--- config.mk ---
export PLATFORM = asap7
export DESIGN_NAME = gpu_cmd_fifo
export DESIGN_NICKNAME = d
export VERILOG_FILES = /design/src/rtl/gpu_pkg.sv /design/src/rtl/gpu_fifo_mem.sv /design/src/rtl/gpu_cmd_fifo.sv
export SDC_FILE = /design/constraint.sdc
export NUM_CORES = 1
export LEC_CHECK = 0
export BUFFER_PORTS_ARGS = -buffer_cell BUFx2_ASAP7_75t_R
export CORE_MARGIN = 1
export CORE_UTILIZATION = 65
export CORNER = WC
export DETAILED_ROUTE_END_ITERATION = 10
export PLACE_DENSITY_LB_ADDON = 0.15
export SLEW_MARGIN = 25
export SYNTH_ARGS = -nofsm -noshare
export SYNTH_HDL_FRONTEND = slang
export SYNTH_SLANG_ARGS = --single-unit
--- constraint.sdc ---
# times in ps, capacitances in fF
create_clock -name wb_clk_i -period 1056 [get_ports wb_clk_i]
set_clock_uncertainty 10 [all_clocks]
set_input_delay 52.8 -clock wb_clk_i [delete_from_list [all_inputs] [get_ports wb_clk_i]]
set_output_delay 52.8 -clock wb_clk_i [all_outputs]
set_load 1 [all_outputs]
--- src/rtl/gpu_pkg.sv ---
// Shared constants for the gpu command front end: register offsets,
// STATUS/CTRL bit positions and the command-word width.
package gpu_pkg;

  localparam int CMD_W = 32;

  localparam logic [3:0] REG_CMD    = 4'd0;
  localparam logic [3:0] REG_STATUS = 4'd1;
  localparam logic [3:0] REG_CTRL   = 4'd2;

  localparam int ST_EMPTY  = 8;
  localparam int ST_FULL   = 9;
  localparam int ST_OVF    = 10;
  localparam int ST_LOW    = 11;
  localparam int ST_IRQ_EN = 12;

  localparam int CTRL_FLUSH   = 0;
  localparam int CTRL_CLR_OVF = 1;
  localparam int CTRL_IRQ_EN  = 2;

endpackage

--- src/rtl/gpu_fifo_mem.sv ---
// DEPTH x CMD_W register array: one synchronous write port and one
// combinational read port. Pointer/count bookkeeping lives in the parent.
module gpu_fifo_mem
  import gpu_pkg::*;
#(
  parameter int DEPTH = 16,
  parameter int AW    = $clog2(DEPTH)
) (
  input  logic             i_clk,
  input  logic             i_wr_en,
  input  logic [AW-1:0]    i_wr_addr,
  input  logic [CMD_W-1:0] i_wr_data,
  input  logic [AW-1:0]    i_rd_addr,
  output logic [CMD_W-1:0] o_rd_data
);

  logic [CMD_W-1:0] r_mem [DEPTH];

  // NOTE: the array has no reset; the count/valid logic guarantees stale
  // entries are never presented, so clearing it would only cost flops.
  always_ff @(posedge i_clk) begin
    if (i_wr_en) r_mem[i_wr_addr] <= i_wr_data;
  end

  assign o_rd_data = r_mem[i_rd_addr];

endmodule

--- src/rtl/gpu_cmd_fifo.sv ---
// Wishbone-slave command FIFO in front of the gpu core: SoC writes command
// words, the gpu drains them over valid/ready, with status, control and IRQ.
module gpu_cmd_fifo
  import gpu_pkg::*;
#(
  parameter int DEPTH     = 16,
  parameter int LOW_WATER = 4
) (
  input  logic             wb_clk_i,
  input  logic             wb_rst_i,
  input  logic             wbs_stb_i,
  input  logic             wbs_cyc_i,
  input  logic             wbs_we_i,
  input  logic [3:0]       wbs_sel_i,
  input  logic [31:0]      wbs_dat_i,
  input  logic [3:0]       wbs_adr_i,
  output logic             wbs_ack_o,
  output logic [31:0]      wbs_dat_o,
  output logic             cmd_valid_o,
  output logic [CMD_W-1:0] cmd_data_o,
  input  logic             cmd_ready_i,
  output logic             irq_o
);

  localparam int AW = $clog2(DEPTH);
  localparam int CW = AW + 1;
  localparam logic [CW-1:0] FULL_CNT = CW'(DEPTH);
  localparam logic [CW-1:0] LW_CNT   = CW'(LOW_WATER);
  localparam logic [CW-1:0] CNT_ONE  = CW'(1);
  localparam logic [AW-1:0] PTR_ONE  = AW'(1);

  logic            r_ack;
  logic [31:0]     r_dat;
  logic [AW-1:0]   r_wr_ptr;
  logic [AW-1:0]   r_rd_ptr;
  logic [CW-1:0]   r_count;
  logic            r_overflow;
  logic            r_irq_en;
  logic            r_irq;

  logic            w_req;
  logic            w_push_req;
  logic            w_ctrl_wr;
  logic            w_flush;
  logic            w_clr_ovf;
  logic            w_pop;
  logic            w_push;
  logic            w_empty;
  logic            w_full;
  logic            w_low_water;
  logic [31:0]     w_status;
  logic [31:0]     w_rd_data;
  logic            w_unused_sel;

  assign w_req      = wbs_stb_i & wbs_cyc_i & ~r_ack;
  assign w_push_req = w_req & wbs_we_i & (wbs_adr_i == REG_CMD);
  assign w_ctrl_wr  = w_req & wbs_we_i & (wbs_adr_i == REG_CTRL) & wbs_sel_i[0];
  assign w_flush    = w_ctrl_wr & wbs_dat_i[CTRL_FLUSH];
  assign w_clr_ovf  = w_ctrl_wr & wbs_dat_i[CTRL_CLR_OVF];

  assign w_empty     = (r_count == '0);
  assign w_full      = (r_count == FULL_CNT);
  assign w_low_water = (r_count <= LW_CNT);

  // A flush takes precedence over a handshake on the same edge, so the
  // head entry is never delivered and then re-presented.
  assign w_pop  = ~w_empty & cmd_ready_i & ~w_flush;
  assign w_push = w_push_req & (~w_full | w_pop);

  assign w_status = {19'b0, r_irq_en, w_low_water, r_overflow, w_full, w_empty,
                     8'(r_count)};

  assign w_unused_sel = &{1'b0, wbs_sel_i[3:1]};

  always_comb begin
    w_rd_data = '0;
    if (!wbs_we_i) begin
      case (wbs_adr_i)
        REG_STATUS: w_rd_data = w_status;
        REG_CTRL:   w_rd_data[CTRL_IRQ_EN] = r_irq_en;
        default:    w_rd_data = '0;
      endcase
    end
  end

  // NOTE: all state below updates with non-blocking assignments so every
  // register samples the pre-edge value of the others.
  always_ff @(posedge wb_clk_i) begin
    if (wb_rst_i) begin
      r_ack      <= 1'b0;
      r_dat      <= '0;
      r_wr_ptr   <= '0;
      r_rd_ptr   <= '0;
      r_count    <= '0;
      r_overflow <= 1'b0;
      r_irq_en   <= 1'b0;
      r_irq      <= 1'b0;
    end else begin
      r_ack <= w_req;
      r_dat <= w_req ? w_rd_data : '0;

      if (w_push) r_wr_ptr <= r_wr_ptr + PTR_ONE;

      if (w_flush)    r_rd_ptr <= r_wr_ptr;
      else if (w_pop) r_rd_ptr <= r_rd_ptr + PTR_ONE;

      if (w_flush)                r_count <= '0;
      else if (w_push && !w_pop)  r_count <= r_count + CNT_ONE;
      else if (w_pop && !w_push)  r_count <= r_count - CNT_ONE;

      // A dropped push and a clear on the same edge leave overflow set.
      if (w_push_req && !w_push) r_overflow <= 1'b1;
      else if (w_clr_ovf)        r_overflow <= 1'b0;

      if (w_ctrl_wr) r_irq_en <= wbs_dat_i[CTRL_IRQ_EN];

      r_irq <= w_low_water & r_irq_en;
    end
  end

  gpu_fifo_mem #(
    .DEPTH (DEPTH),
    .AW    (AW)
  ) u_mem (
    .i_clk     (wb_clk_i),
    .i_wr_en   (w_push),
    .i_wr_addr (r_wr_ptr),
    .i_wr_data (wbs_dat_i),
    .i_rd_addr (r_rd_ptr),
    .o_rd_data (cmd_data_o)
  );

  assign wbs_ack_o   = r_ack;
  assign wbs_dat_o   = r_dat;
  assign cmd_valid_o = ~w_empty;
  assign irq_o       = r_irq;

endmodule

==> flow_summary.toml, run 1 <==
[status]
status = "finished, final reports clean"

[timing]
slew_viol_final = 0
max_clock_freq_ghz = 1.16
finalCriticalPeriod_ps = 860
finalSetupTns_ps = 0
finalSetupViolations = 0
final_hold_viol_count = 0
period_share = 0.814
slew_headroom = 0.233
rsz0062_at_grt = "no"
tightest_slew_ps = 245

[setup_path]
endpoint = "cmd_data_o[10]"
path_buf_inv = 3
worst_path_max_delay_cell = "DFFHQNx3"
path_cells = "INVx3 -> BUFx2 -> OA211x2 -> OR3x1 -> OA21x2 -> AO21x1 -> BUFx2"
cp_common_cell = "BUFx2"
criticalPathCategory = "reg2out"
cp_max_fo = 55
r2r_end = "u_mem.r_mem[10][16]"
cp_data_arrival_time_ps = 797
max_stage_delay_ps = 162
r2r_slack_ps = 342
cp.required_ps = 993
critPathTopFamily = "buffers and inverters"
cp-start-kind = "flop"
crit_path_end_kind = "output pin"
crit_cells = 7
reg2reg_depth = 6
r2r-start = "r_count[0]"

[synthesis]
yosysSeqAreaShare = 0.407
ys_warn_count = 1
ys_async_sr_fraction = 0
synth.avg_cell_area_um2 = 0.120
synth_area_um2 = 389
ys_seq_elements = 543
post_synth_num_cell_types = 37
syn-instance-count = 3231
ys.flop_type = "DFFHQNx1"

[cts]
max-clock-path-buffers = 3
root_buffer = "BUFx8"
cts-htree-levels = 1
clkLatencyLatePin_ps = 149
cts_buffers = 30
cts_setup_buffers = 0
path_clk_slew_ps = 29
cts_tree = "built"
cts.sinks = 543

[finish]
drive_above_1_share = 0.315
syn2layout_area_growth_pct = 4.64
antenna_cells = 0
fin_nets = 3285
final_core_util = 0.686
instances_no_fill = 3441

[global_route]
grt_remaining_overflow = 0
grt_pass1_wl_um = 13200
busiest_layer = "M2"
grt_pass1_vias = 25600
grt_max_degree = 91
use_m4 = 0.0213
use_m3 = 0.316
grtUsagem2 = 0.343
grt.total_usage = 0.144

[placed_design]
place_congestion = 0.553
dp_hpwl_um = 4720
port_buffers = 87
placed_cells = 3253

[routing]
antenna_left = 0
drc = 0
avgViaCountPerCell = 8.17
postRouteWirelength_um = 8610
routedWlPerCell_um = 2.50
route.vias.total = 28100
detail_route.iter0.violations = 842
drtPass1Iterations = 4

[power_and_ir_drop]
p_int_mw = 0.845
powerDensity_mw_per_mm2 = 2900
seqPwrFrac = 0.432
leakagePower_nw = 5860
pwr-share-comb = 0.267
power_switching_mw = 0.329
sw_frac_of_total = 0.279
ir_drop_mv = 1.47
p_clk_frac = 0.301

[min_path]
whs_path_depth = 5
hold_path_class = "in2reg"

[floorplanning]
rows = 90
initial_core_util = 0.655
design.core.area_um2 = 593
dieArea_um2 = 700
ios = 113
dieWidth_um = 26.5
die_h_um = 26.5

[job]
cap_viol_max_count = 0
[flip-flops by register name, indices dropped and copies added (netlist names), named ones only]
name         count
u_mem.r_mem    512
wbs_dat_o       10
r_irq_en         1
irq_o            1
r_count          5
r_overflow       1
r_wr_ptr         4
wbs_ack_o        1
r_rd_ptr         4
[cells in the final DEF, fill, tap and decap left out, types with 3 or more instances in the layout]
master,n
AND2x2,14
AND3x1,137
AND4x1,5
AO211x2,4
AO21x1,476
AO21x2,35
AOI21x1,72
BUFx10,11
BUFx16f,38
BUFx2,220
BUFx3,17
BUFx4f,8
BUFx5,10
BUFx6f,17
BUFx8,3
DFFHQNx1,539
DFFHQNx3,3
INVx1,477
INVx3,7
NAND2x1,335
NAND3x1,3
NOR2x1,48
OA211x2,236
OA21x2,388
OR3x1,105
OR4x1,4
TIELOx1,22
[cell usage after synthesis, types with 5 or more instances]
cell type / number / area (um^2)
BUFx3: 60 / 5.25
AND3x1: 137 / 12.0
AO21x2: 35 / 3.57
AND4x1: 5 / 0.510
BUFx4f: 10 / 1.17
BUFx2: 227 / 16.5
BUFx6f: 23 / 3.35
NAND2x1: 335 / 29.3
NOR2x1: 48 / 4.20
INVx1: 481 / 21.0
OA21x2: 388 / 39.6
AOI21x1: 72 / 8.40
OA211x2: 236 / 27.5
OR3x1: 105 / 9.19
AND2x2: 14 / 1.22
DFFHQNx1: 543 / 158
AO21x1: 476 / 41.6
[how the worst min path moves through the flow]
stage	from	to	slack, ps
detailed placement	u_mem.r_mem[6][2]	u_mem.r_mem[6][2]	72
floorplan	wbs_dat_i[31]	u_mem.r_mem[12][31]	56
finish	wbs_dat_i[18]	u_mem.r_mem[11][18]	5
global placement	u_mem.r_mem[9][2]	u_mem.r_mem[9][2]	71
CTS	wbs_dat_i[2]	u_mem.r_mem[7][2]	0.3
global route	wbs_dat_i[18]	u_mem.r_mem[11][18]	1
[metal layers]
metal / wire [um] / share of wire
M6: 0 / 0
M3: 4360 / 0.51
M7: 0 / 0
M4: 1080 / 0.12
M2: 3030 / 0.35
M5: 142 / 0.016
[worst register-to-register path: cells and delay by family, from the launching register on]
family | cells | stage delay, ps
AND/OR/NAND/NOR | 3 | 237
buffers and inverters | 1 | 125
AO/OA/AOI/OAI | 2 | 192
flip-flops | 1 | 119
[kinds of logic after synthesis]
group	synth area share
AOI/OAI and AO/OA	0.315
buffers and inverters	0.124
and+or+nand+nor	0.151
DFF	0.407
xor gates and xnor gates	0.00124
adders and majority gates	0.00105
other	0.000113
[power by group through the flow]
stage          clock (mW)  combinational, mW  sequential [mW]
2_1_floorplan           0              0.259            0.518
3_3_place_gp            0              0.288            0.526
3_5_place_dp            0              0.294            0.526
4_1_cts             0.355              0.301            0.510
5_1_grt             0.368              0.329            0.510
6_report            0.355              0.316            0.510
[metrics by stage]
step / instance area [um^2] / hold WS (ps) / power [mW] / setup slack, ps
2_1_floorplan: 390 / 55.5 / 0.777 / 459
3_3_place_gp: 378 / 71.0 / 0.814 / 338
3_5_place_dp: 380 / 71.9 / 0.821 / 332
4_1_cts: 401 / 0.298 / 1.17 / 203
5_1_grt: 407 / 1.47 / 1.21 / 176
6_report: 407 / 5.24 / 1.18 / 196
[what timing repair did]
| item | in CTS | in global routing |
|---|---|---|
| hold buffers | 107 | 1 |
| hold endpoints to repair | 529 | 1 |
| resized for setup | 0 | 0 |
[area by class of cell]
cell class / instances / area (um^2)
Clock inverter: 4 / 0.292
Timing Repair Buffer: 276 / 26.1
Multi-Input combinational cell: 1883 / 182
Fill cell: 3097 / 186
Inverter: 481 / 21.1
Tie cell: 22 / 0.962
Clock buffer: 52 / 12.3
Sequential cell: 543 / 158
Tap cell: 180 / 5.25
No activity file was read; power rests on OpenSTA's default activity.
==> run 2: changes to the inputs <==
ABC_AREA = 1   (was not set)
CORE_UTILIZATION = 57   (was 65)
clock period = 720 ps   (was 1056 ps; I/O delays follow)
==> flow_summary.toml, run 2 <==
[status]
status = "finished, final reports clean"

[routing]
postRouteWirelength_um = 11000
routedWlPerCell_um = 2.71
antenna_left = 0
m4_length_um = 1080
drtPass1Iterations = 4
route.vias.total = 33000
wl_m2_um = 4010
wl_m3_um = 5680
detail_route.iter0.violations = 550
avgViaCountPerCell = 8.12
top_layer_used = "M6"
drc = 0

[cts]
path_clk_slew_ps = 28
cts-htree-levels = 2
max-clock-path-buffers = 3
cts.sinks = 543
cts_tree = "built"
cts_setup_buffers = 0
root_buffer = "BUFx8"
cts_buffers = 34
clkLatencyLatePin_ps = 135
cts_hold_buf = 56
cts_resized = 0

[timing]
max_clock_freq_ghz = 1.44
final_hold_viol_count = 0
slew_viol_final = 0
finalCriticalPeriod_ps = 695
rsz0062_at_grt = "no"
finalSetupViolations = 0
finalSetupTns_ps = 0
tightest_slew_ps = 256
slew_headroom = 0.200
period_share = 0.966

[power_and_ir_drop]
seqPwrFrac = 0.399
pwr-share-comb = 0.294
p_int_mw = 1.30
sw_frac_of_total = 0.293
p_clk_frac = 0.307
leakagePower_nw = 6020
ir_drop_mv = 2.06
power_switching_mw = 0.540
total_power_mw = 1.85
powerDensity_mw_per_mm2 = 3700

[synthesis]
ys_warn_count = 1
yosysTopAreaCellShare = 0.327
synth.area.top_cells = "DFFHQNx1 (33%), NAND3x1 (16%), OAI21x1 (12%), NAND2x1 (10%), OA21x2 (6.8%)"
synth_area_um2 = 485
ys.flop_type = "DFFHQNx1"
ys_async_sr_fraction = 0
post_synth_num_cell_types = 34
yosysMostFrequentCell = "NAND2x1"
ys_seq_elements = 543
syn-instance-count = 3871
synth.avg_cell_area_um2 = 0.125
synth_commonest_cells = "NAND2x1 (552), DFFHQNx1 (543), INVx1 (525), NAND3x1 (488), OAI21x1 (486)"
synth.largest_area_cell = "DFFHQNx1"
yosysSeqAreaShare = 0.327

[finish]
layout_commonest_cell = "NAND2x1"
antenna_cells = 0
fin_nets = 3817
layout_common_cells = "NAND2x1 (552), DFFHQNx1 (539), INVx1 (518)"
top_register = "u_mem.r_mem"
syn2layout_area_growth_pct = 2.86
drive_above_1_share = 0.193
largest_register_ffs = 512

[global_route]
grt.total_usage = 0.134
grt_remaining_overflow = 0
grt_pass1_vias = 30800
grt_pass1_wl_um = 16700
grt_max_degree = 84

[min_path]
hold_path_class = "in2reg"

[floorplanning]
initial_core_util = 0.577
dieWidth_um = 31.2
dieArea_um2 = 971
design.core.area_um2 = 841
die_h_um = 31.2
rows = 107
ios = 113

[setup_path]
crit_path_end_kind = "output pin"
r2r_slack_ps = 48
criticalPathCategory = "reg2out"
cp.required_ps = 674
cp_max_fo = 31
cp_data_arrival_time_ps = 649
cp-start-kind = "flop"

[placed_design]
place_congestion = 0.561
dp_hpwl_um = 6530
port_buffers = 87

[job]
cap_viol_max_count = 0
## run 2: cell types whose count changed in the layout (fill, tap and decap cells not counted), sizes merged, moves of 12 or more
| cell | delta |
|---|---|
| NAND2 | +228 |
| AND3 | -122 |
| NOR2 | -21 |
| OA21 | -66 |
| OR3 | -12 |
| INV | +44 |
| AND2 | +25 |
| AO32 | +24 |
| AOI21 | -15 |
| OA211 | -236 |
| NAND3 | +488 |
| OAI21 | +484 |
| AO21 | -291 |
## run 2: final cells by class
class | count | area, um^2
inverters | 527 | 23.4
fillers | 4402 | 342
flip-flops and latches | 543 | 158
multi-input cells | 2362 | 267
repair buffers | 279 | 27.2
clock inverters | 3 | 0.467
well taps | 268 | 7.81
tie cells | 22 | 0.962
clock buffers | 56 | 13.8
## run 2: power by group through the flow
| stage | Clock (mW) | Combinational, mW | Sequential, mW |
|---|---|---|---|
| 6_report | 0.567 | 0.544 | 0.737 |
| 3_3_place_gp | 0 | 0.532 | 0.760 |
| 5_1_grt | 0.590 | 0.567 | 0.736 |
| 2_1_floorplan | 0 | 0.472 | 0.757 |
| 3_5_place_dp | 0 | 0.536 | 0.760 |
| 4_1_cts | 0.569 | 0.541 | 0.737 |
## run 2: stage by stage
| step | hold WS [ps] | util | cell area, um^2 | cells | worst slack, ps |
|---|---|---|---|---|---|
| 2_1_floorplan | 57.4 | - | 486 | 3892 | 94.9 |
| 4_1_cts | 0.148 | 0.589 | 495 | 4049 | 28.2 |
| 3_5_place_dp | 71.8 | 0.567 | 477 | 3934 | 65.7 |
| 5_1_grt | 1.03 | 0.593 | 499 | 4060 | 5.01 |
| 3_3_place_gp | 70.7 | 0.567 | 477 | 3931 | 71.6 |
| 6_report | 8.13 | 0.593 | 499 | 4060 | 24.5 |
## run 2: path summary, 6_finish.rpt
| kind | from | end | cells past startpoint |
|---|---|---|---|
| setup / recovery | flop | cmd_data_o[25] | 8 |
| hold / removal | wbs_cyc_i | wbs_ack_o | 5 |
| hold reg to reg | r_overflow | wbs_dat_o[10] | 1 |
| setup reg to reg | r_count[1] | u_mem.r_mem[15][24] | 10 |
## run 2: critical path: stages (launching register included)
cell	delay, ps
DFFHQNx3	127
INVx4	72
BUFx3	89
AO21x1	41
AO21x1	24
AND2x2	31
AOI21x1	16
AO32x1	64
BUFx2	42
## run 2: logic make-up after synthesis
group / Yosys count / synth area share
adder cells (fa/ha/maj): 2 / 0.000842
other: 1 / 0.0000902
AND/OR/NAND/NOR: 1239 / 0.301
XOR/XNOR: 2 / 0.000662
AO/OA/AOI/OAI: 1119 / 0.247
flip-flops: 543 / 0.327
buffers and inverters: 965 / 0.123
## run 2: layer usage
layer	vias to the layer above	GRT usage
M7	-	0
M6	0	0
M5	2	0.0192
M4	151	0.0185
M3	1863	0.294
M2	18700	0.315
M1	12200	-
